This design was run with a modified .lib file in place of the original IHP SG13G2 PDK's. Gate delays, capacitances and power were changed (see the excerpt below), so these are not the results of the original IHP SG13G2. The PDK's .lef, .gds and wire RC files are unchanged.

<file path="src/rtl/pipeline_perf_monitor.sv">
//------------------------------------------------------------------------------
// Module   : pipeline_perf_monitor
// Purpose  : Cycle/retire/stall/flush counters, register watch channels and
//            end-of-program detection for the 5-stage pipeline.
//            Optional macro PERF_SNAPSHOT_EN adds snapshot shadow registers.
// Revision : 1.0
//------------------------------------------------------------------------------
`default_nettype none

module pipeline_perf_monitor #(
    parameter int CNT_W      = 32,
    parameter int NUM_WATCH  = 2,
    parameter int REG_AW     = 5,
    parameter int DATA_W     = 32,
    parameter int PC_W       = 5,
    parameter int IDLE_LIMIT = 8
) (
    input  logic                        clk,
    input  logic                        reset,
    input  logic                        enable,
    input  logic                        clear,
    input  logic                        stall,
    input  logic                        flush,
    input  logic                        retire_valid,
    input  logic                        wb_we,
    input  logic [REG_AW-1:0]           wb_rd,
    input  logic [DATA_W-1:0]           wb_data,
    input  logic [PC_W-1:0]             pc_wb,
    input  logic [NUM_WATCH*REG_AW-1:0] watch_addr,
    input  logic                        snapshot,
    input  logic [3:0]                  rd_sel,
    output logic [CNT_W-1:0]            rd_data,
    output logic [NUM_WATCH-1:0]        watch_hit,
    output logic [NUM_WATCH*DATA_W-1:0] watch_value,
    output logic                        done,
    output logic                        overflow
);

    localparam int SPC_W   = $clog2(IDLE_LIMIT + 1);
    localparam int NUM_CNT = 5;

    localparam logic [1:0]       S_IDLE  = 2'd0;
    localparam logic [1:0]       S_RUN   = 2'd1;
    localparam logic [1:0]       S_DONE  = 2'd2;
    localparam logic [CNT_W-1:0] C_MAX   = '1;
    localparam logic [SPC_W-1:0] C_LIMIT = SPC_W'(IDLE_LIMIT);

    logic [1:0]           r_state;
    logic [CNT_W-1:0]     r_cnt [NUM_CNT];
    logic [NUM_CNT-1:0]   w_inc;
    logic [NUM_CNT-1:0]   w_sat;
    logic                 w_run;
    logic [NUM_WATCH-1:0] w_hit;
    logic [NUM_WATCH-1:0] r_watch_hit;
    logic [DATA_W-1:0]    r_watch_value [NUM_WATCH];
    logic [SPC_W-1:0]     r_same_pc_cnt;
    logic [SPC_W-1:0]     w_spc_inc;
    logic                 w_same_pc;
    logic                 w_reach_limit;
    logic [PC_W-1:0]      r_last_pc;
    logic                 r_done;
    logic                 r_overflow;
    logic [CNT_W-1:0]     w_shadow_sel;
    logic [CNT_W-1:0]     w_rd_mux;
    logic [CNT_W-1:0]     r_rd_data;

    assign w_run = (r_state == S_RUN);

    // Watch channels: live in IDLE and RUN, writes to x0 never match
    generate
        for (genvar i = 0; i < NUM_WATCH; i++) begin : g_watch
            assign w_hit[i] = (r_state != S_DONE) & wb_we & retire_valid &
                              (wb_rd == watch_addr[i*REG_AW +: REG_AW]) &
                              (wb_rd != '0);
            assign watch_value[i*DATA_W +: DATA_W] = r_watch_value[i];

            always_ff @(posedge clk or posedge reset) begin
                if (reset) begin
                    r_watch_value[i] <= '0;
                end else if (clear) begin
                    r_watch_value[i] <= '0;
                end else if (w_hit[i]) begin
                    r_watch_value[i] <= wb_data;
                end
            end
        end
    endgenerate

    always_ff @(posedge clk or posedge reset) begin
        if (reset) begin
            r_watch_hit <= '0;
        end else if (clear) begin
            r_watch_hit <= '0;
        end else begin
            r_watch_hit <= w_hit;
        end
    end

    // Counter order: cycles, retired, stalls, flushes, watched writes
    assign w_inc = {|w_hit, flush, stall, retire_valid, 1'b1} & {NUM_CNT{w_run}};

    generate
        for (genvar c = 0; c < NUM_CNT; c++) begin : g_cnt
            assign w_sat[c] = (r_cnt[c] == C_MAX);

            always_ff @(posedge clk or posedge reset) begin
                if (reset) begin
                    r_cnt[c] <= '0;
                end else if (clear) begin
                    r_cnt[c] <= '0;
                end else if (w_inc[c] && !w_sat[c]) begin
                    r_cnt[c] <= r_cnt[c] + 1'b1;
                end
            end
        end
    endgenerate

    always_ff @(posedge clk or posedge reset) begin
        if (reset) begin
            r_overflow <= 1'b0;
        end else if (clear) begin
            r_overflow <= 1'b0;
        end else if (|(w_inc & w_sat)) begin
            r_overflow <= 1'b1;
        end
    end

    // End-of-program: the WB PC repeating IDLE_LIMIT times in a row
    assign w_same_pc     = (pc_wb == r_last_pc);
    assign w_spc_inc     = r_same_pc_cnt + 1'b1;
    assign w_reach_limit = w_run & retire_valid & w_same_pc & (w_spc_inc == C_LIMIT);

    always_ff @(posedge clk or posedge reset) begin
        if (reset) begin
            r_same_pc_cnt <= '0;
            r_last_pc     <= '0;
        end else if (clear) begin
            r_same_pc_cnt <= '0;
            r_last_pc     <= '0;
        end else if (w_run && retire_valid) begin
            r_same_pc_cnt <= w_same_pc ? w_spc_inc : '0;
            r_last_pc     <= pc_wb;
        end
    end

    always_ff @(posedge clk or posedge reset) begin
        if (reset) begin
            r_state <= S_IDLE;
            r_done  <= 1'b0;
        end else if (clear) begin
            r_state <= S_IDLE;
            r_done  <= 1'b0;
        end else begin
            case (r_state)
                S_IDLE: begin
                    if (enable) begin
                        r_state <= S_RUN;
                    end
                end
                S_RUN: begin
                    if (w_reach_limit) begin
                        r_state <= S_DONE;
                        r_done  <= 1'b1;
                    end
                end
                S_DONE: begin
                    r_state <= S_DONE;
                end
                default: begin
                    r_state <= S_IDLE;
                end
            endcase
        end
    end

`ifdef PERF_SNAPSHOT_EN
    logic [CNT_W-1:0] r_shadow [4];

    // Shadows take the pre-increment counter values on the snapshot edge
    always_ff @(posedge clk or posedge reset) begin
        if (reset) begin
            for (int k = 0; k < 4; k++) r_shadow[k] <= '0;
        end else if (clear) begin
            for (int k = 0; k < 4; k++) r_shadow[k] <= '0;
        end else if (w_run && snapshot) begin
            for (int k = 0; k < 4; k++) r_shadow[k] <= r_cnt[k];
        end
    end

    assign w_shadow_sel = r_shadow[rd_sel[1:0]];
`else
    logic w_snapshot_unused;
    assign w_snapshot_unused = snapshot;
    assign w_shadow_sel      = '0;
`endif

    always_comb begin
        w_rd_mux = '0;
        case (rd_sel)
            4'd0:    w_rd_mux = r_cnt[0];
            4'd1:    w_rd_mux = r_cnt[1];
            4'd2:    w_rd_mux = r_cnt[2];
            4'd3:    w_rd_mux = r_cnt[3];
            4'd4:    w_rd_mux = r_cnt[4];
            4'd5:    w_rd_mux = CNT_W'(r_same_pc_cnt);
            4'd6:    w_rd_mux = CNT_W'({r_overflow, r_done, r_state});
            4'd8,
            4'd9,
            4'd10,
            4'd11:   w_rd_mux = w_shadow_sel;
            default: w_rd_mux = '0;
        endcase
    end

    always_ff @(posedge clk or posedge reset) begin
        if (reset) begin
            r_rd_data <= '0;
        end else begin
            r_rd_data <= w_rd_mux;
        end
    end

    assign rd_data   = r_rd_data;
    assign watch_hit = r_watch_hit;
    assign done      = r_done;
    assign overflow  = r_overflow;

endmodule

`default_nettype wire

</file>
<file path="config.mk">
export PLATFORM = ihp-sg13g2
export DESIGN_NAME = pipeline_perf_monitor
export DESIGN_NICKNAME = d
export VERILOG_FILES = /design/src/rtl/pipeline_perf_monitor.sv
export SDC_FILE = /design/constraint.sdc
export NUM_CORES = 1
export LEC_CHECK = 0
export BUFFER_PORTS_ARGS = -buffer_cell sg13g2_buf_2
export CAP_MARGIN = 20
export CORE_UTILIZATION = 45
export CTS_BUF_LIST = sg13g2_buf_8
export DETAILED_ROUTE_END_ITERATION = 16
export LIB_FILES = /design/modified/sg13g2_stdcell_typ_1p20V_25C.lib
export MAX_ROUTING_LAYER = Metal4
export PLACE_DENSITY = 0.69
export SLEW_MARGIN = 20
export SYNTH_ARGS = -nofsm -noshare
export SYNTH_HDL_FRONTEND = slang
export SYNTH_SLANG_ARGS = --single-unit
</file>
<file path="constraint.sdc">
create_clock -name clk -period 7.55 [get_ports clk]
set_clock_uncertainty 0.15 [all_clocks]
set_input_delay 2.265 -clock clk [delete_from_list [all_inputs] [get_ports clk]]
set_output_delay 2.265 -clock clk [all_outputs]
set_load 0.01 [all_outputs]
</file>
<file path="ihp-sg13g2_excerpts/config.mk">
# Excerpt of ihp-sg13g2/config.mk
# The design's config.mk overrides what is set with ?=.
export DONT_USE_CELLS += \
sg13g2_lgcp_1 \
sg13g2_sighold \
sg13g2_slgcp_1 \
sg13g2_dfrbp_2
export IO_PLACER_V ?= Metal2
export IO_PLACER_H ?= Metal3
export MIN_ROUTING_LAYER    ?= Metal2
export MAX_ROUTING_LAYER    ?= Metal5
</file>
<file path="ihp-sg13g2_excerpts/tech.lef">
# Excerpt of ihp-sg13g2/lef/sg13g2_tech.lef
LAYER Metal1
  TYPE ROUTING ;
  DIRECTION HORIZONTAL ;
  PITCH 0.42 ;
  WIDTH 0.16 ;
END Metal1
LAYER Metal2
  TYPE ROUTING ;
  DIRECTION VERTICAL ;
  PITCH 0.48 ;
  WIDTH 0.20 ;
END Metal2
LAYER Metal3
  TYPE ROUTING ;
  DIRECTION HORIZONTAL ;
  PITCH 0.42 ;
  WIDTH 0.20 ;
END Metal3
LAYER Metal4
  TYPE ROUTING ;
  DIRECTION VERTICAL ;
  PITCH 0.48 ;
  WIDTH 0.20 ;
END Metal4
LAYER Metal5
  TYPE ROUTING ;
  DIRECTION HORIZONTAL ;
  PITCH 0.42 ;
  WIDTH 0.20 ;
END Metal5
# Excerpt of ihp-sg13g2/lef/sg13g2_stdcell.lef
SITE CoreSite
  CLASS CORE ;
  SIZE 0.48 BY 3.78 ;
END CoreSite
</file>
<file path="ihp-sg13g2_excerpts/setRC.tcl">
# Excerpt of ihp-sg13g2/setRC.tcl
# Resistance in kohm and capacitance in pF, per um of wire. Final timing uses extracted values instead.
set_layer_rc -layer Metal2 -resistance 2.53519E-03 -capacitance 1.69121E-04
set_layer_rc -layer Metal3 -resistance 1.54329E-03 -capacitance 1.82832E-04
set_layer_rc -layer Metal4 -resistance 6.31424E-04 -capacitance 1.66454E-04
set_layer_rc -layer Metal5 -resistance 6.84051E-04 -capacitance 8.57431E-05
set_wire_rc -signal -resistance 2.07259E-03 -capacitance 1.73072E-04
set_wire_rc -clock -resistance 2.48603E-03 -capacitance 1.44812E-04
</file>
<file path="ihp-sg13g2_excerpts/modified/cells.lib">
/* modified .lib (not the original values) */
/* An excerpt, not the whole library; the values are the modified ones that the flow read. Cells:
   for some kinds of gate, the type with the most total area after synthesis of the first run. Some
   cells of the worst setup path after layout of the first run are included. Some of that path's
   arcs have their delay table, with only the index points near the path's slews and loads. Where
   several tables fit an arc's edges, the slowest sets its delay; tables that set no delay on this
   path are left out. Further tables are examples, with their first few index points only.
   Everything else is left out. */
/* /design/modified/sg13g2_stdcell_typ_1p20V_25C.lib (modified) */
library (sg13g2_stdcell_typ_1p20V_25C) {
  delay_model : table_lookup;
  capacitive_load_unit (1,pf);
  leakage_power_unit : "1pW";
  time_unit : "1ns";
  voltage_unit : "1V";
  nom_voltage : 1.2;
  power_lut_template (POWER_7x7ds1) {
    variable_1 : input_transition_time;
    variable_2 : total_output_net_capacitance;
  }
  lu_table_template (TIMING_DELAY_7x7ds1) {
    variable_1 : input_net_transition;
    variable_2 : total_output_net_capacitance;
  }
  power_lut_template (passive_POWER_7x1ds1) {
    variable_1 : input_transition_time;
  }
  cell (sg13g2_a21oi_1) {
    area : 9.072;
    cell_leakage_power : 179.729;
    pin (Y) {
      direction : "output";
      function : "!((A1*A2)+B1)";
      timing () {
        related_pin : "A1";
        timing_sense : negative_unate;
        timing_type : combinational;
        cell_rise (TIMING_DELAY_7x7ds1) {
          index_1 ("0.0186, 0.0966, 0.174");
          index_2 ("0.001, 0.0234, 0.039");
          values ( \
            "0.0328371, 0.125092, 0.188115", \
            "0.0508535, 0.147813, 0.211133", \
            "0.0607156, 0.166916, 0.231042" \
          );
        }
      }
      internal_power () {
        related_pin : "B1";
        rise_power (POWER_7x7ds1) {
          index_1 ("0.0186, 0.0966");
          index_2 ("0.001, 0.0234, 0.039");
          values ( \
            "0.00189611, 0.00227442, 0.00223953", \
            "0.00184585, 0.00206401, 0.00210462" \
          );
        }
      }
    }
    pin (A1) {
      direction : "input";
      capacitance : 0.00256183;
    }
    pin (A2) {
      direction : "input";
      capacitance : 0.00259207;
    }
    pin (B1) {
      direction : "input";
      capacitance : 0.00244655;
    }
  }
  cell (sg13g2_and2_1) {
    area : 9.072;
    cell_leakage_power : 313.751;
    pin (X) {
      direction : "output";
      function : "(A*B)";
    }
    pin (A) {
      direction : "input";
      capacitance : 0.00254256;
    }
    pin (B) {
      direction : "input";
      capacitance : 0.00253612;
    }
  }
  cell (sg13g2_and3_1) {
    area : 12.7008;
    pin (X) {
      direction : "output";
      function : "(A*B*C)";
      timing () {
        related_pin : "C";
        timing_sense : positive_unate;
        timing_type : combinational;
        cell_rise (TIMING_DELAY_7x7ds1) {
          index_1 ("0.3294, 0.6408");
          index_2 ("0.001, 0.0234");
          values ( \
            "0.204773, 0.29408", \
            "0.255502, 0.351781" \
          );
        }
      }
    }
    pin (A) {
      direction : "input";
      capacitance : 0.00253572;
    }
    pin (B) {
      direction : "input";
      capacitance : 0.00251441;
    }
    pin (C) {
      direction : "input";
      capacitance : 0.00252248;
    }
  }
  cell (sg13g2_buf_1) {
    area : 7.2576;
    cell_leakage_power : 214.015;
    pin (X) {
      direction : "output";
      function : "A";
    }
    pin (A) {
      direction : "input";
      capacitance : 0.00226339;
    }
  }
  cell (sg13g2_buf_2) {
    area : 9.072;
    pin (X) {
      direction : "output";
      function : "A";
      timing () {
        related_pin : "A";
        timing_sense : positive_unate;
        timing_type : combinational;
        cell_rise (TIMING_DELAY_7x7ds1) {
          index_1 ("0.0186, 0.0966");
          index_2 ("0.001, 0.0468, 0.078");
          values ( \
            "0.035323, 0.0795073, 0.107079", \
            "0.0589103, 0.103775, 0.131317" \
          );
        }
      }
    }
    pin (A) {
      direction : "input";
      capacitance : 0.00261926;
    }
  }
  cell (sg13g2_dfrbpq_1) {
    area : 48.9888;
    cell_leakage_power : 883.193;
    pin (Q) {
      direction : "output";
      function : "IQ";
      timing () {
        related_pin : "CLK";
        timing_sense : non_unate;
        timing_type : rising_edge;
        cell_rise (TIMING_DELAY_7x7ds1) {
          index_1 ("0.0186, 0.0966, 0.174");
          index_2 ("0.001, 0.0234, 0.039");
          values ( \
            "0.165691, 0.234849, 0.280764", \
            "0.205516, 0.275284, 0.321322", \
            "0.232725, 0.302365, 0.348391" \
          );
        }
      }
    }
    pin (CLK) {
      direction : "input";
      capacitance : 0.00318513;
      internal_power () {
        rise_power (passive_POWER_7x1ds1) {
          index_1 ("0.0186, 0.0966, 0.174");
          values ( \
            "0.0119305, 0.0115133, 0.0115419" \
          );
        }
      }
    }
    pin (D) {
      direction : "input";
      capacitance : 0.00163256;
    }
    pin (RESET_B) {
      direction : "input";
      capacitance : 0.00584966;
    }
    ff (IQ,IQN) {
      clear : "RESET_B'";
      clocked_on : "CLK";
      next_state : "D";
    }
  }
  cell (sg13g2_inv_1) {
    area : 5.4432;
    cell_leakage_power : 83.1642;
    pin (Y) {
      direction : "output";
      function : "!(A)";
      timing () {
        related_pin : "A";
        timing_sense : negative_unate;
        timing_type : combinational;
        cell_rise (TIMING_DELAY_7x7ds1) {
          index_1 ("0.0186, 0.0966");
          index_2 ("0.001, 0.0234, 0.039");
          values ( \
            "0.0137783, 0.0568809, 0.0858518", \
            "0.0266884, 0.0853439, 0.115469" \
          );
        }
      }
    }
    pin (A) {
      direction : "input";
      capacitance : 0.00217926;
    }
  }
  cell (sg13g2_mux2_1) {
    area : 18.144;
    cell_leakage_power : 647.872;
    pin (X) {
      direction : "output";
      function : "(!S*A0)+(S*A1)";
      timing () {
        related_pin : "S";
        timing_sense : negative_unate;
        timing_type : combinational;
        when : "(A0 * !A1)";
        cell_fall (TIMING_DELAY_7x7ds1) {
          index_1 ("0.0186, 0.0966, 0.174");
          index_2 ("0.001, 0.0234, 0.039");
          values ( \
            "0.133063, 0.196497, 0.231179", \
            "0.165112, 0.228477, 0.263276", \
            "0.185535, 0.248787, 0.283729" \
          );
        }
      }
    }
    pin (A0) {
      direction : "input";
      capacitance : 0.00261372;
    }
    pin (A1) {
      direction : "input";
      capacitance : 0.00271153;
    }
    pin (S) {
      direction : "input";
      capacitance : 0.00474729;
    }
  }
  cell (sg13g2_nand2_1) {
    area : 7.2576;
    cell_leakage_power : 114.556;
    pin (Y) {
      direction : "output";
      function : "!(A*B)";
      internal_power () {
        related_pin : "B";
        rise_power (POWER_7x7ds1) {
          index_1 ("0.0186, 0.0966");
          index_2 ("0.001, 0.0234");
          values ( \
            "0.00266623, 0.00286789", \
            "0.00245771, 0.00268182" \
          );
        }
      }
    }
    pin (A) {
      direction : "input";
      capacitance : 0.00242418;
    }
    pin (B) {
      direction : "input";
      capacitance : 0.00250162;
    }
  }
  cell (sg13g2_nand2b_1) {
    area : 9.072;
    pin (Y) {
      direction : "output";
      function : "!(!A_N*B)";
      timing () {
        related_pin : "B";
        timing_sense : negative_unate;
        timing_type : combinational;
        cell_rise (TIMING_DELAY_7x7ds1) {
          index_1 ("0.0186, 0.0966");
          index_2 ("0.001, 0.0234");
          values ( \
            "0.0219716, 0.0760092", \
            "0.0439649, 0.112416" \
          );
        }
      }
    }
    pin (A_N) {
      direction : "input";
      capacitance : 0.00188343;
    }
    pin (B) {
      direction : "input";
      capacitance : 0.00254131;
    }
  }
  cell (sg13g2_nor2_1) {
    area : 7.2576;
    cell_leakage_power : 217.26;
    pin (Y) {
      direction : "output";
      function : "!(A+B)";
    }
    pin (A) {
      direction : "input";
      capacitance : 0.00307109;
    }
    pin (B) {
      direction : "input";
      capacitance : 0.00294825;
    }
  }
  cell (sg13g2_nor4_1) {
    area : 10.8864;
    pin (Y) {
      direction : "output";
      function : "!(A+B+C+D)";
      timing () {
        related_pin : "B";
        timing_sense : negative_unate;
        timing_type : combinational;
        cell_fall (TIMING_DELAY_7x7ds1) {
          index_1 ("0.0186, 0.0966");
          index_2 ("0.001, 0.0234");
          values ( \
            "0.0320249, 0.0883228", \
            "0.0666345, 0.138617" \
          );
        }
      }
    }
    pin (A) {
      direction : "input";
      capacitance : 0.00301662;
    }
    pin (B) {
      direction : "input";
      capacitance : 0.00303303;
    }
    pin (C) {
      direction : "input";
      capacitance : 0.00300205;
    }
    pin (D) {
      direction : "input";
      capacitance : 0.00286092;
    }
  }
  cell (sg13g2_o21ai_1) {
    area : 9.072;
    cell_leakage_power : 300.137;
    pin (Y) {
      direction : "output";
      function : "!((A1+A2)*B1)";
      timing () {
        related_pin : "A1";
        timing_sense : negative_unate;
        timing_type : combinational;
        cell_rise (TIMING_DELAY_7x7ds1) {
          index_1 ("0.0186, 0.0966, 0.174");
          index_2 ("0.001, 0.0234");
          values ( \
            "0.0648363, 0.216918", \
            "0.0924879, 0.248351", \
            "0.110467, 0.275252" \
          );
        }
      }
    }
    pin (A1) {
      direction : "input";
      capacitance : 0.00360756;
    }
    pin (A2) {
      direction : "input";
      capacitance : 0.00357444;
    }
    pin (B1) {
      direction : "input";
      capacitance : 0.0034343;
    }
  }
  cell (sg13g2_or3_1) {
    area : 12.7008;
    cell_leakage_power : 198.734;
    pin (X) {
      direction : "output";
      function : "(A+B+C)";
      timing () {
        related_pin : "A";
        timing_sense : positive_unate;
        timing_type : combinational;
        cell_rise (TIMING_DELAY_7x7ds1) {
          index_1 ("0.0186, 0.0966, 0.174");
          index_2 ("0.001, 0.0234, 0.039");
          values ( \
            "0.0393794, 0.0806402, 0.107303", \
            "0.0643196, 0.105821, 0.13246", \
            "0.0812758, 0.123443, 0.150059" \
          );
        }
      }
    }
    pin (A) {
      direction : "input";
      capacitance : 0.00223104;
    }
    pin (B) {
      direction : "input";
      capacitance : 0.00217376;
    }
    pin (C) {
      direction : "input";
      capacitance : 0.00206665;
    }
  }
  cell (sg13g2_xor2_1) {
    area : 14.5152;
    cell_leakage_power : 402.901;
    pin (X) {
      direction : "output";
      function : "(A^B)";
      timing () {
        related_pin : "A";
        timing_sense : non_unate;
        timing_type : combinational;
        cell_rise (TIMING_DELAY_7x7ds1) {
          index_1 ("0.0186, 0.0966");
          index_2 ("0.001, 0.0234, 0.039");
          values ( \
            "0.0557899, 0.181134, 0.266981", \
            "0.0829726, 0.212579, 0.298706" \
          );
        }
      }
    }
    pin (A) {
      direction : "input";
      capacitance : 0.0053431;
    }
    pin (B) {
      direction : "input";
      capacitance : 0.00477612;
    }
  }
}
</file>
Results with the modified .lib:
# After elaboration in Yosys (flattened, before gate mapping)
# Cells that the tools add are included.
# word_totals
regBits,271
inputBits,65
out_inout_bits,100
wordCells,110
# classes
add_sub_neg,6
eq_ne,20
muxes,30
bitwise,11
reduce_logical,29
# op_table
operator,count
2-to-1 mux 32 bit,14
one-hot mux 32 bit (7 select lines),1
"adder 32 x 1 -> 32 bit, second input constant",5
"== test 32 bit, second input constant",5
nonzero test 2 bit,11
== test 5 bit,3
"== test 4 x 3 -> 1 bit, second input constant",3
2-to-1 mux 4 bit,3
bitwise AND 5 bit,2
2-to-1 mux 5 bit,2
bitwise AND 1 bit,9
"== test 4 x 2 -> 1 bit, second input constant",2
2-to-1 mux 2 bit,4
logical AND 1 bit,6
one-hot mux 2 bit (3 select lines),1
zero test 1 bit,5
2-to-1 mux 1 bit,5
nonzero test 5 bit,1
OR reduction 5 bit,1
"adder 4 x 1 -> 4 bit, second input constant",1
"== test 4 x 1 -> 1 bit, second input constant",1
"== test 4 bit, second input constant",1
zero test 4 bit,1
AND reduction 2 bit,2
7 further kinds,7

# Logic depth before layout (Yosys ltp)
# Gate-level depths: netlist of the first run.
# depth
depth_word,11
mapped_depth,10
mapped_depth_nobuf,6

# Worst setup path before layout of the first run
# Ideal clock, no wire load.
# synth_timing
path_type,input -> register
startpoint,input port wb_rd[3]
endpoint,register r_cnt[20] (netlist name)
setup_ns,0.129
t_arrival_ns,3.197
required_time_ns,7.271
slack_ns,4.074
stages,7
n_path_buf,1
cell_sequence,xor2_1 nor3_1 a22oi_1 buf_1 nor4_2 and3_1 mux2_1
# synth_between
elab_chain_cells,7
word_cells_on_any_way,11
cone_classes,2 x eq/ne; 5 x bitwise; 4 x reduce/logical
# synth_rtl
element,line_no,rtl
start: declaration,26,"input logic [REG_AW-1:0] wb_rd,"
== test 5 bit,73,(wb_rd == watch_addr[i*REG_AW +: REG_AW]) &
bitwise AND 1 bit,72,assign w_hit[i] = (r_state != S_DONE) & wb_we & retire_valid &
bitwise AND 1 bit,73,
OR reduction 2 bit (*),100,"assign w_inc = {|w_hit, flush, stall, retire_valid, 1'b1} & {NUM_CNT{w_run}};"
bitwise AND 5 bit (*),100,
logical AND 1 bit (*),111,end else if (w_inc[c] && !w_sat[c]) begin
nonzero test 2 bit (no line) (*),n/a,
end signal: indexed assignment,112,r_cnt[c] <= r_cnt[c] + 1'b1;
end: declaration,49,logic [CNT_W-1:0] r_cnt [NUM_CNT];
# Mark *: on every way between the ends. The rest lies on a longest branch, timed or not.
# A chain may end at the register's enable or synchronous reset.

# Final worst setup path of the first run
# layout_timing
startpoint,input port wb_rd[4]
endpoint,register r_cnt[26] (netlist name)
# The elaborated chain is that of the path after synthesis.

# Use of the excerpt's cells after synthesis of the first run
# synth_cell_usage
lib_cell,count,total_area_um2
dfrbpq_1,271,13276.0
nand2_1,210,1524.1
a21oi_1,123,1115.9
nor2_1,152,1103.2
xor2_1,58,841.9
buf_1,113,820.1
mux2_1,25,453.6
o21ai_1,49,444.5
nor4_1,31,337.5
or3_1,23,292.1
and2_1,30,272.2
and3_1,18,228.6
inv_1,42,228.6
buf_2,12,108.9
nand2b_1,5,45.4
other types (17),377,4321.1
total,1539,25413.5

# Cell delays on the worst setup path of the routed design of the first run
# Loads are pin plus wire capacitance. Wire resistance can move a delay away from a plain table lookup.
# layout_path_start
path_type,input -> register
port_arrival_ns,2.2650
# layout_arcs
lib_cell,arc,edges,wire_delay_in_ns,input_transition_ns,load_pF,cell_delay_ns,out_arrival_ns
buf_2,A->X,rise->rise,0.0000,0.0001,0.0200,0.0478,2.3129
nor4_1,B->Y,rise->fall,0.0002,0.0314,0.0032,0.0435,2.3566
nand2b_1,B->Y,fall->rise,0.0000,0.0327,0.0177,0.0680,2.4246
nand4_1,D->Y,rise->fall,0.0004,0.0714,0.0584,0.4651,2.8902
nor4_2,B->Y,fall->rise,0.0030,0.5481,0.0435,0.5244,3.4176
and3_1,C->X,rise->rise,0.0016,0.4753,0.0061,0.2494,3.6687
mux2_1,S->X,rise->fall,0.0000,0.0558,0.0029,0.1536,3.8224
# layout_path_end
t_arrival_ns,3.8224
required_time_ns,7.4421
slack_ns,3.6197

Results with the modified .lib:
==> impl_metrics.sql, run 1 <==
INSERT INTO impl_metrics (metric_group, metric, value, unit) VALUES
('status', 'run_status', 'finished clean', ''),
('floorplan', 'placementRows', '62', ''),
('global_route', 'global_route.overflow_total', '0', ''),
('clock_network', 'cts_root_buffer', 'sg13g2_buf_8', ''),
('min_path', 'timing.hold.worst.class', 'flip-flop to flip-flop', ''),
('final_layout', 'area_delta_synth_final', '10.5', '%'),
('clock_network', 'cells_resized_by_post_cts_repair', '0', ''),
('sta', 'fmaxAchievable', '0.254', 'GHz'),
('power', 'report.power.total', '3080', 'uW'),
('power', 'combPwrFrac', '0.030', ''),
('setup_path', 'critical_path_class', 'input pin to flip-flop', ''),
('sta', 'grt_setup_unrepaired', 'no', ''),
('power', 'power.share.clock', '0.284', ''),
('clock_network', 'cts_inserted_buffers', '43', ''),
('setup_path', 'r2r.worst_path.cells', '5', ''),
('sta', 'post-route-period-util', '0.521', ''),
('final_layout', 'layout.area.seq', '0.0133', 'mm2'),
('sta', 'finalSetupTns', '0', 'ns'),
('clock_network', 'hold_buf_count_cts', '0', ''),
('synth', 'synth_seq_cells', '271', ''),
('floorplan', 'die_x', '273', 'um'),
('floorplan', 'overall_die_area', '0.0743', 'mm2'),
('global_route', 'grt_antenna_before_repair', '0', ''),
('global_route', 'grt_pass1_wl', '80800', 'um'),
('clock_network', 'cts_max_path_buffers', '3', ''),
('synth', 'syn_area', '0.0254', 'mm2'),
('final_layout', 'drive_above_1_share', '0.127', ''),
('floorplan', 'boundaryPins', '165', ''),
('placement', 'io_buffers', '163', ''),
('clock_network', 'cts_tree', 'done', ''),
('route', 'total_detailed_routing_wirelength', '52900', 'um'),
('setup_path', 'crit_path_start_kind', 'input pin', ''),
('setup_path', 'timing.critical_path.slowest_stage_cell', 'sg13g2_nor4_2', ''),
('run', 'max_cap_violations', '0', ''),
('route', 'num_vias', '11692', ''),
('synth', 'yosys_warnings', '1', ''),
('global_route', 'vias_in_the_first_global_route', '11683', ''),
('route', 'metal3RoutedLength', '23800', 'um'),
('synth', 'yosysUniqueCellTypes', '32', ''),
('setup_path', 'crit_required', '7.44', 'ns'),
('power', 'power_leakage', '2.70', 'uW'),
('synth', 'syn_nets', '1604', ''),
('power', 'switching_power', '454', 'uW'),
('clock_network', 'ctsHtreeMaxLevel', '3', ''),
('synth', 'netlist_top_cells_area', 'sg13g2_dfrbpq_1 52%, sg13g2_nand2_1 6.0%, sg13g2_a21oi_1 4.4%, sg13g2_nor2_1 4.3%, sg13g2_xor2_1 3.3%', ''),
('floorplan', 'tapCellCount', '0', ''),
('final_layout', 'final_net_count', '1827', ''),
('placement', 'finalWeightedCongestion', '0.747', ''),
('power', 'sw_frac_of_total', '0.147', ''),
('sta', 'slew_violations', '0', ''),
('sta', 'tightest_slew', '0.679', 'ns'),
('synth', 'syn_inst', '1539', ''),
('route', 'metal4WireLength', '1430', 'um'),
('clock_network', 'number_of_buffers_added_for_setup_after_cts', '0', ''),
('setup_path', 'critical_path_arrival', '3.82', 'ns'),
('final_layout', 'multi_input_comb_area', '0.0109', 'mm2'),
('synth', 'synth.largest_area_cell', 'sg13g2_dfrbpq_1', ''),
('sta', 'final_setup_violation_count', '0', ''),
('route', 'first_iter_violations', '675', ''),
('sta', 'pins_over_their_fanout_limit', '0', ''),
('route', 'drt_first_pass_iters', '5', ''),
('clock_network', 'insertion_delay', '0.17', 'ns'),
('placement', 'place.detailed.hpwl', '42000', 'um'),
('floorplan', 'fp.dieH', '273', 'um'),
('setup_path', 'critPathCaptureType', 'flip-flop', ''),
('route', 'wl_per_cell', '30.0', 'um'),
('clock_network', 'worst_setup_hold_path_clk_slew', '0.02', 'ns'),
('power', 'power.density_cell_area', '110', 'mW/mm2'),
('floorplan', 'start_util', '0.457', ''),
('power', 'cell_internal_pwr', '2630', 'uW'),
('setup_path', 'timing.critical_path.cells', 'buf_2, nor4_1, nand2b_1, nand4_1, nor4_2, and3_1, mux2_1', '');
-- kinds of logic after synthesis --
| logic type | share of synthesized area |
|---|---|
| multiplexers | 0.0178 |
| AND/OR/NAND/NOR | 0.251 |
| flip-flops | 0.522 |
| XOR/XNOR | 0.0651 |
| buffers and inverters | 0.0491 |
| AO/OA/AOI/OAI | 0.0944 |
-- flip-flops by register name (all words and copies together) (netlist names) --
name and flops:
watch_hit 2, overflow 1, done 1, watch_value 64, r_cnt 160, r_state 2
r_last_pc 5, r_same_pc_cnt 4, rd_data 32
-- path summary, 6_finish.rpt --
path	from	end	slack (ns)
min in group asynchronous	reset	watch_hit[1]	2.15
max reg2reg	r_state[0]	r_cnt[26]	5.26
min reg2reg	watch_value[10]	watch_value[10]	0.13
min	watch_value[10]	watch_value[10]	0.13
max	wb_rd[4]	r_cnt[26]	3.62
max in group asynchronous	reset	r_cnt[124]	4.00
-- placed cells by master, fill, tap and decap left out, drive strengths merged --
cell	netlist	routed
a21o	6	6
a21oi	123	123
a221oi	1	1
a22oi	69	69
and2	30	30
and3	18	18
and4	22	22
buf	130	357
dfrbpq	271	271
inv	42	43
mux2	25	25
nand2	210	210
nand2b	5	5
nand3	64	64
nand3b	12	12
nand4	56	56
nor2	153	153
nor2b	13	13
nor3	45	45
nor4	38	38
o21ai	49	49
or2	13	13
or3	23	23
or4	7	7
xnor2	56	56
xor2	58	58
-- per-layer routing --
layer | track usage | vias to the layer above | share of wire
Metal5 | - | - | 0
Metal4 | 0 | 0 | 0.027
Metal3 | 0.147 | 284 | 0.45
Metal2 | 0.222 | 5432 | 0.52
Metal1 | - | 5976 | -
-- power groups by stage --
stage | Combinational (uW) | Sequential, uW | Clock, uW
floorplan | 52.0 | 2150 | 0
global placement | 89.6 | 2130 | 0
detailed placement | 91.0 | 2130 | 0
CTS | 91.4 | 2110 | 882
global route | 100 | 2110 | 932
finish | 91.6 | 2110 | 876
-- metrics by stage --
step           cells   util  hold WS, ns  area, um2  setup WS, ns
3_3_place_gp    1717  0.485        0.121      26900          3.49
4_1_cts         1767  0.505        0.130      28100          3.66
2_1_floorplan   1539      -        0.108      25400          1.35
5_1_grt         1767  0.505        0.143      28100          3.58
6_report        1767  0.505        0.129      28100          3.62
3_5_place_dp    1717  0.485        0.124      26900          3.47
-- layout make-up --
type                    instances  area share
flip-flops and latches        271       0.473
multi-input cells            1096       0.388
repair buffers                308      0.0901
clock buffers                  49      0.0411
inverters                      42     0.00814
clock inverters                 1    0.000258
-- synthesized netlist by cell type, drive strengths merged --
cell and instances:
dfrbpq 271, nand2 210, nor2 153, buf 130, a21oi 123, a22oi 69, nand3 64, xor2 58
nand4 56, xnor2 56, o21ai 49, nor3 45, inv 42, nor4 38, and2 30, mux2 25
or3 23, and4 22, and3 18, nor2b 13, or2 13, nand3b 12, or4 7, a21o 6
nand2b 5, a221oi 1
-- worst max-delay path: cells and delay by family --
kind | cells | cell delay [ns]
buffers and inverters | 1 | 0.05
muxes | 1 | 0.15
and+or+nand+nor | 5 | 1.35
(Power assumes the default switching activity.)
==> run 2: changes to the inputs <==
--- a/config.mk
+++ b/config.mk
@@ -5,6 +5,7 @@
 export SDC_FILE = /design/constraint.sdc
 export NUM_CORES = 1
 export LEC_CHECK = 0
+export ABC_AREA = 1
 export BUFFER_PORTS_ARGS = -buffer_cell sg13g2_buf_2
 export CAP_MARGIN = 20
 export CORE_UTILIZATION = 45
@@ -12,7 +13,7 @@
 export DETAILED_ROUTE_END_ITERATION = 16
 export LIB_FILES = /design/modified/sg13g2_stdcell_typ_1p20V_25C.lib
 export MAX_ROUTING_LAYER = Metal4
-export PLACE_DENSITY = 0.69
+export PLACE_DENSITY = 0.72
 export SLEW_MARGIN = 20
 export SYNTH_ARGS = -nofsm -noshare
 export SYNTH_HDL_FRONTEND = slang
==> constraint.sdc (replaced) <==
create_clock -name clk -period 3.4 [get_ports clk]
set_clock_uncertainty 0.15 [all_clocks]
set_input_delay 1.02 -clock clk [delete_from_list [all_inputs] [get_ports clk]]
set_output_delay 1.02 -clock clk [all_outputs]
set_load 0.01 [all_outputs]
Results with the modified .lib:
==> run 2 against run 1 <==
Largest power group unchanged. Register-to-register slack lost 4.3 ns. Non-clock buffer count fell by 6. Cell area rose by 2.5%. Sequential power increased by 130%. Utilization is 0.051 points higher. Critical path type unchanged.
==> impl_metrics.sql, run 2 <==
INSERT INTO impl_metrics (metric_group, metric, value, unit) VALUES
('synth', 'syn_nets', '1933', ''),
('setup_path', 'critical_path_arrival', '2.46', 'ns'),
('global_route', 'vias_in_the_first_global_route', '12784', ''),
('setup_path', 'r2r.worst_path.cells', '17', ''),
('global_route', 'track_usage', '0.128', ''),
('setup_path', 'critical_path_class', 'input pin to flip-flop', ''),
('route', 'num_vias', '12952', ''),
('clock_network', 'insertion_delay', '0.17', 'ns'),
('floorplan', 'placeableCoreArea', '0.0569', 'mm2'),
('synth', 'syn_inst', '1868', ''),
('synth', 'synthMostInstantiatedCell', 'sg13g2_nand2_1', ''),
('clock_network', 'clock_sinks', '271', ''),
('setup_path', 'critPathCaptureType', 'flip-flop', ''),
('sta', 'pins_over_their_fanout_limit', '0', ''),
('global_route', 'grt_pass1_wl', '84300', 'um'),
('placement', 'io_buffers', '163', ''),
('floorplan', 'tapCellCount', '0', ''),
('placement', 'place_worst_setup_slack', '0.610', 'ns'),
('clock_network', 'cts_max_path_buffers', '3', ''),
('synth', 'synth.largest_area_cell', 'sg13g2_dfrbpq_1', ''),
('min_path', 'timing.hold.worst.class', 'flip-flop to flip-flop', ''),
('route', 'antenna_violating_nets_post_route', '0', ''),
('sta', 'slew_violations', '0', ''),
('route', 'wl_per_cell', '25.5', 'um'),
('floorplan', 'start_util', '0.454', ''),
('setup_path', 'critical_path_maximum_fanout', '5', ''),
('final_layout', 'final_net_count', '2195', ''),
('final_layout', 'layout.cells.most_common_list', '510 x sg13g2_nand2_1, 337 x sg13g2_inv_1, 271 x sg13g2_dfrbpq_1', ''),
('clock_network', 'cts_inserted_buffers', '43', ''),
('power', 'power.density_cell_area', '250', 'mW/mm2'),
('final_layout', 'final_core_util', '0.506', ''),
('sta', 'timing.max_slew.rel_slack', '0.838', ''),
('final_layout', 'layout.cells.most_common', 'sg13g2_nand2_1', ''),
('clock_network', 'cts_tree', 'done', ''),
('sta', 'timing.final.ws_setup', '0.842', 'ns'),
('sta', 'final_setup_violation_count', '0', ''),
('clock_network', 'cells_resized_by_post_cts_repair', '0', ''),
('synth', 'yosys_warnings', '1', ''),
('synth', 'yosysUniqueCellTypes', '29', ''),
('route', 'drt_first_pass_iters', '5', ''),
('route', 'first_iter_violations', '761', ''),
('final_layout', 'drive_above_1_share', '0.109', ''),
('synth', 'syn_area', '0.0258', 'mm2'),
('sta', 'finalSetupTns', '0', 'ns'),
('global_route', 'grt_max_degree', '9', ''),
('placement', 'finalWeightedCongestion', '0.714', ''),
('synth', 'synth_top_cell_area_share', '0.514', ''),
('floorplan', 'die_x', '275', 'um'),
('setup_path', 'crit_required', '3.30', 'ns'),
('status', 'run_status', 'finished clean', ''),
('synth', 'post_synthesis_sequential_area_ratio', '0.514', ''),
('run', 'max_cap_violations', '0', ''),
('final_layout', 'multi_input_comb_area', '0.00998', 'mm2'),
('route', 'routed_via_density', '6.07', ''),
('synth', 'synth_seq_cells', '271', ''),
('route', 'route.detailed.drc', '0', ''),
('sta', 'period_needed', '2.56', 'ns'),
('floorplan', 'overall_die_area', '0.0754', 'mm2'),
('route', 'total_detailed_routing_wirelength', '54400', 'um'),
('final_layout', 'registers.top_by_ff_count', 'r_cnt', ''),
('power', 'power_leakage', '2.71', 'uW'),
('synth', 'most_instantiated_cells_after_synthesis', '510 x sg13g2_nand2_1, 338 x sg13g2_inv_1, 271 x sg13g2_dfrbpq_1, 162 x sg13g2_o21ai_1, 135 x sg13g2_nand3_1', ''),
('synth', 'avgSynthCellArea', '13.8', 'um2'),
('placement', 'place.detailed.hpwl', '42900', 'um'),
('sta', 'tightest_slew', '0.406', 'ns'),
('sta', 'fmaxAchievable', '0.391', 'GHz'),
('clock_network', 'worst_setup_hold_path_clk_slew', '0.02', 'ns'),
('clock_network', 'hold_buf_count_cts', '0', ''),
('global_route', 'global_route.overflow_total', '0', ''),
('sta', 'grt_setup_unrepaired', 'no', ''),
('final_layout', 'antenna_cells', '0', ''),
('placement', 'placed_area', '0.0276', 'mm2'),
('final_layout', 'layout.cell_area.non_filler', '0.0288', 'mm2'),
('final_layout', 'n_fill_cell', '3360', ''),
('clock_network', 'cts_root_buffer', 'sg13g2_buf_8', ''),
('clock_network', 'ctsHtreeMaxLevel', '3', ''),
('global_route', 'grt_antenna_before_repair', '0', ''),
('min_path', 'worst_hold_path.num_cells', '2', ''),
('sta', 'final-hold-violation-count', '0', ''),
('synth', 'synth_ff_type', 'sg13g2_dfrbpq_1', ''),
('sta', 'timing.hold.ws', '0.122', 'ns'),
('sta', 'post-route-period-util', '0.752', ''),
('synth', 'netlist_top_cells_area', 'sg13g2_dfrbpq_1 51%, sg13g2_nand2_1 14%, sg13g2_inv_1 7.1%, sg13g2_o21ai_1 5.7%, sg13g2_nand3_1 4.7%', ''),
('final_layout', 'layout.area.seq', '0.0133', 'mm2'),
('final_layout', 'area_delta_synth_final', '11.5', '%'),
('floorplan', 'fp.dieH', '275', 'um'),
('setup_path', 'crit_path_start_kind', 'input pin', ''),
('final_layout', 'largest_register_ff_count', '160', ''),
('floorplan', 'boundaryPins', '165', ''),
('clock_network', 'number_of_buffers_added_for_setup_after_cts', '0', ''),
('floorplan', 'placementRows', '63', ''),
('power', 'power.ir.vdd_worst', '5760', 'uV');
-- run 2: cell types whose count changed after synthesis, sizes merged, moves of 47 or more --
cell	previous run	this run
a22oi	69	0
inv	42	344
nand2	210	512
nand2b	5	52
nand3	64	135
nor2	153	51
o21ai	49	162
xor2	58	3
-- run 2: worst max-delay path: stages --
cell,delay [ns]
sg13g2_buf_2,0.04
sg13g2_nand3_1,0.20
sg13g2_nor4_1,0.31
sg13g2_nand2_1,0.09
sg13g2_a21oi_1,0.14
sg13g2_nand2_1,0.07
sg13g2_inv_1,0.07
sg13g2_nand2_1,0.07
sg13g2_inv_1,0.05
sg13g2_nand2_1,0.05
sg13g2_inv_1,0.06
sg13g2_nand2_1,0.09
sg13g2_inv_1,0.05
sg13g2_nand2_1,0.05
sg13g2_nand2b_1,0.03
sg13g2_nand3_1,0.05
sg13g2_inv_1,0.02
-- run 2: path summary, 6_finish.rpt --
path | start | endpoint | slack (ns)
worst min register to register | r_cnt[126] | r_cnt[126] | 0.12
min in group asynchronous | reset | r_cnt[116] | 1.04
max in group asynchronous | reset | watch_value[2] | 1.55
worst max-delay path | wb_we | r_cnt[20] | 0.84
worst max register to register | r_cnt[32] | r_cnt[35] | 0.94
worst min-delay path | r_cnt[126] | r_cnt[126] | 0.12
-- run 2: cell families (layout without fill, tap and decap cells) --
group                     count (synthesis)  after routing  synth area share
and+or+nand+nor                         870            870             0.276
DFF                                     271            271             0.514
xor gates and xnor gates                 22             22            0.0124
AOI/OAI and AO/OA                       276            276            0.0984
buffers and inverters                   429            696            0.0997
-- run 2: power by group --
part           internal [uW]  switching (uW)
Combinational            131             313
Clock                   1080             877
Sequential              4760            33.0
Total                   5970            1220
-- run 2: per-layer routing --
| layer | GRT usage | wire length, um | vias up |
|---|---|---|---|
| Metal4 | 0.00380 | 2440 | 0 |
| Metal2 | 0.218 | 26300 | 5935 |
| Metal1 | - | - | 6661 |
| Metal3 | 0.155 | 25700 | 356 |
| Metal5 | - | 0 | - |
-- run 2: final cells by class --
| cell class | count | area share |
|---|---|---|
| flip-flops and latches | 271 | 0.461 |
| inverters | 344 | 0.0658 |
| repair buffers | 302 | 0.0864 |
| multi-input cells | 1168 | 0.346 |
| clock inverters | 1 | 0.000252 |
| clock buffers | 49 | 0.0401 |
-- run 2: per-stage QoR --
stage / total power [uW] / instances
finish: 7200 / 2135
global route: 7380 / 2135
CTS: 7210 / 2135
detailed placement: 5270 / 2085
global placement: 5260 / 2085
floorplan: 5100 / 1868
==> run 3: changes to the inputs <==
==> constraint.sdc (replaced) <==
create_clock -name clk -period 2.16 [get_ports clk]
set_clock_uncertainty 0.15 [all_clocks]
set_input_delay 0.648 -clock clk [delete_from_list [all_inputs] [get_ports clk]]
set_output_delay 0.648 -clock clk [all_outputs]
set_load 0.01 [all_outputs]
Results with the modified .lib:
==> run 3 against run 2 <==
Sequential power rose by 57%. Flip-flop and latch count unchanged. Wire length is 1.9% higher. Setup slack worse by 0.58 ns. Hold slack improved by 0.0034 ns.
==> impl_metrics.sql, run 3 (synthesized netlist as in run 2, its figures left out) <==
INSERT INTO impl_metrics (metric_group, metric, value, unit) VALUES
('status', 'run_status', 'finished clean', ''),
('final_layout', 'final_net_count', '2258', ''),
('final_layout', 'antenna_cells', '0', ''),
('final_layout', 'layout.cells.most_common', 'sg13g2_nand2_1', ''),
('sta', 'finalSetupTns', '0', 'ns'),
('placement', 'finalWeightedCongestion', '0.722', ''),
('clock_network', 'cts_max_path_buffers', '3', ''),
('floorplan', 'placeableCoreArea', '0.0569', 'mm2'),
('clock_network', 'cells_resized_by_post_cts_repair', '0', ''),
('sta', 'period_needed', '1.89', 'ns'),
('sta', 'timing.hold.ws', '0.125', 'ns'),
('floorplan', 'overall_die_area', '0.0754', 'mm2'),
('global_route', 'track_usage', '0.131', ''),
('clock_network', 'number_of_buffers_added_for_setup_after_cts', '0', ''),
('route', 'total_detailed_routing_wirelength', '55500', 'um'),
('setup_path', 'critical_path_maximum_fanout', '8', ''),
('setup_path', 'critical_path_class', 'flip-flop to flip-flop', ''),
('floorplan', 'boundaryPins', '165', ''),
('final_layout', 'area_delta_synth_final', '13.9', '%'),
('route', 'wl_per_cell', '25.2', 'um'),
('route', 'highest_layer', 'Metal4', ''),
('run', 'max_cap_violations', '0', ''),
('global_route', 'grt_antenna_before_repair', '0', ''),
('route', 'drt_first_pass_iters', '4', ''),
('setup_path', 'crit_required', '2.04', 'ns'),
('clock_network', 'cts_root_buffer', 'sg13g2_buf_8', ''),
('placement', 'place.detailed.hpwl', '44000', 'um'),
('sta', 'timing.max_slew.rel_slack', '0.865', ''),
('floorplan', 'die_x', '275', 'um'),
('placement', 'io_buffers', '163', ''),
('clock_network', 'worst_setup_hold_path_clk_slew', '0.02', 'ns'),
('route', 'antenna_violating_nets_post_route', '0', ''),
('floorplan', 'fp.dieH', '275', 'um'),
('global_route', 'vias_in_the_first_global_route', '12980', ''),
('setup_path', 'crit_path_start_kind', 'flip-flop', ''),
('clock_network', 'clock_sinks', '271', ''),
('sta', 'tightest_slew', '0.339', 'ns'),
('clock_network', 'ctsHtreeMaxLevel', '3', ''),
('power', 'power.ir.vdd_worst', '7500', 'uV'),
('route', 'route.detailed.drc', '0', ''),
('route', 'metal4WireLength', '1910', 'um'),
('power', 'power_frac_seq', '0.662', ''),
('global_route', 'grt_pass1_wl', '86300', 'um'),
('power', 'power.share.clock', '0.269', ''),
('sta', 'fmaxAchievable', '0.528', 'GHz'),
('final_layout', 'largest_register_ff_count', '160', ''),
('setup_path', 'critPathCaptureType', 'flip-flop', ''),
('global_route', 'grt_max_degree', '9', ''),
('final_layout', 'layout.cells.non_filler', '2198', ''),
('power', 'sw_frac_of_total', '0.170', ''),
('final_layout', 'layout.cells.most_common_list', '510 x sg13g2_nand2_1, 337 x sg13g2_inv_1, 271 x sg13g2_dfrbpq_1', ''),
('final_layout', 'registers.top_by_ff_count', 'r_cnt', ''),
('route', 'routed_via_density', '5.95', ''),
('sta', 'final-hold-violation-count', '0', ''),
('sta', 'final_setup_violation_count', '0', ''),
('global_route', 'global_route.overflow_total', '0', ''),
('route', 'metal3RoutedLength', '25900', 'um'),
('power', 'cell_internal_pwr', '9470', 'uW'),
('floorplan', 'placementRows', '63', ''),
('min_path', 'timing.hold.worst.class', 'flip-flop to flip-flop', ''),
('route', 'first_iter_violations', '740', ''),
('power', 'power_leakage', '2.69', 'uW'),
('clock_network', 'cts_inserted_buffers', '43', ''),
('route', 'num_vias', '13076', ''),
('clock_network', 'insertion_delay', '0.17', 'ns'),
('sta', 'slew_violations', '0', ''),
('placement', 'place.detailed.instances', '2148', ''),
('setup_path', 'critical_path_arrival', '1.78', 'ns'),
('floorplan', 'tapCellCount', '0', ''),
('power', 'combPwrFrac', '0.069', ''),
('floorplan', 'start_util', '0.454', ''),
('clock_network', 'cts_tree', 'done', ''),
('sta', 'post-route-period-util', '0.877', ''),
('final_layout', 'drive_above_1_share', '0.118', ''),
('power', 'switching_power', '1940', 'uW'),
('sta', 'pins_over_their_fanout_limit', '0', ''),
('power', 'power.density_cell_area', '388', 'mW/mm2'),
('clock_network', 'hold_buf_count_cts', '0', ''),
('route', 'metal2_length', '27700', 'um'),
('sta', 'grt_setup_unrepaired', 'no', '');
-- run 3: cell count changes in the layout (fill, tap and decap cells not counted), sizes merged --
cell	previous run	this run
buf	351	414
-- run 3: path summary, 6_finish.rpt --
| path | to | slack (ns) | cells after the start | start |
|---|---|---|---|---|
| worst min-delay path | r_cnt[126] | 0.13 | 2 | r_cnt[126] |
| worst min register to register | r_cnt[126] | 0.13 | 2 | r_cnt[126] |
| worst max register to register | r_cnt[108] | 0.27 | 16 | r_cnt[97] |
| min in group asynchronous | r_cnt[125] | 0.52 | 2 | reset |
| worst max-delay path | r_cnt[108] | 0.27 | 16 | r_cnt[97] |
| max in group asynchronous | watch_value[55] | 0.85 | 5 | reset |
-- run 3: power by group through the flow --
stage	Sequential (uW)	Combinational (uW)	Clock (uW)
3_3_place_gp	7590	768	0
6_report	7550	790	3070
4_1_cts	7550	787	3090
2_1_floorplan	7590	424	0
3_5_place_dp	7600	784	0
5_1_grt	7550	869	3280
-- run 3: area by class of cell --
cell class,instances,area (um2)
Multi-Input combinational cell,1168,9980
Sequential cell,271,13300
Clock buffer,49,1160
Fill cell,3273,27500
Clock inverter,1,7.26
Timing Repair Buffer,365,3090
Inverter,344,1900
-- run 3: worst max-delay path, cell delays in order, from the launching register on --
cell and delay (ns):
sg13g2_dfrbpq_1 0.23, sg13g2_nand3_1 0.13, sg13g2_inv_2 0.04, sg13g2_nand4_1 0.09
sg13g2_inv_1 0.04, sg13g2_nand4_1 0.13, sg13g2_inv_1 0.05, sg13g2_nand4_1 0.14
sg13g2_inv_1 0.05, sg13g2_nand4_1 0.11, sg13g2_nor2_1 0.10, sg13g2_nand3_1 0.15
sg13g2_a21oi_1 0.10, sg13g2_buf_4 0.09, sg13g2_buf_2 0.07, sg13g2_nand2_1 0.04
sg13g2_o21ai_1 0.04
-- run 3: stage by stage --
stage           util  total power [uW]  area (um2)  worst slack [ns]
4_1_cts        0.517             11400       29400             0.253
3_3_place_gp   0.496              8360       28200            0.0885
5_1_grt        0.517             11700       29400            0.0511
2_1_floorplan      -              8010       25800             0.218
3_5_place_dp   0.496              8380       28200            0.0966
6_report       0.517             11400       29400             0.266
-- run 3: layer usage --
metal | GRT usage | vias up
Metal4 | 0.00187 | 0
Metal3 | 0.157 | 321
Metal1 | - | 6787
Metal5 | - | -
Metal2 | 0.227 | 5968
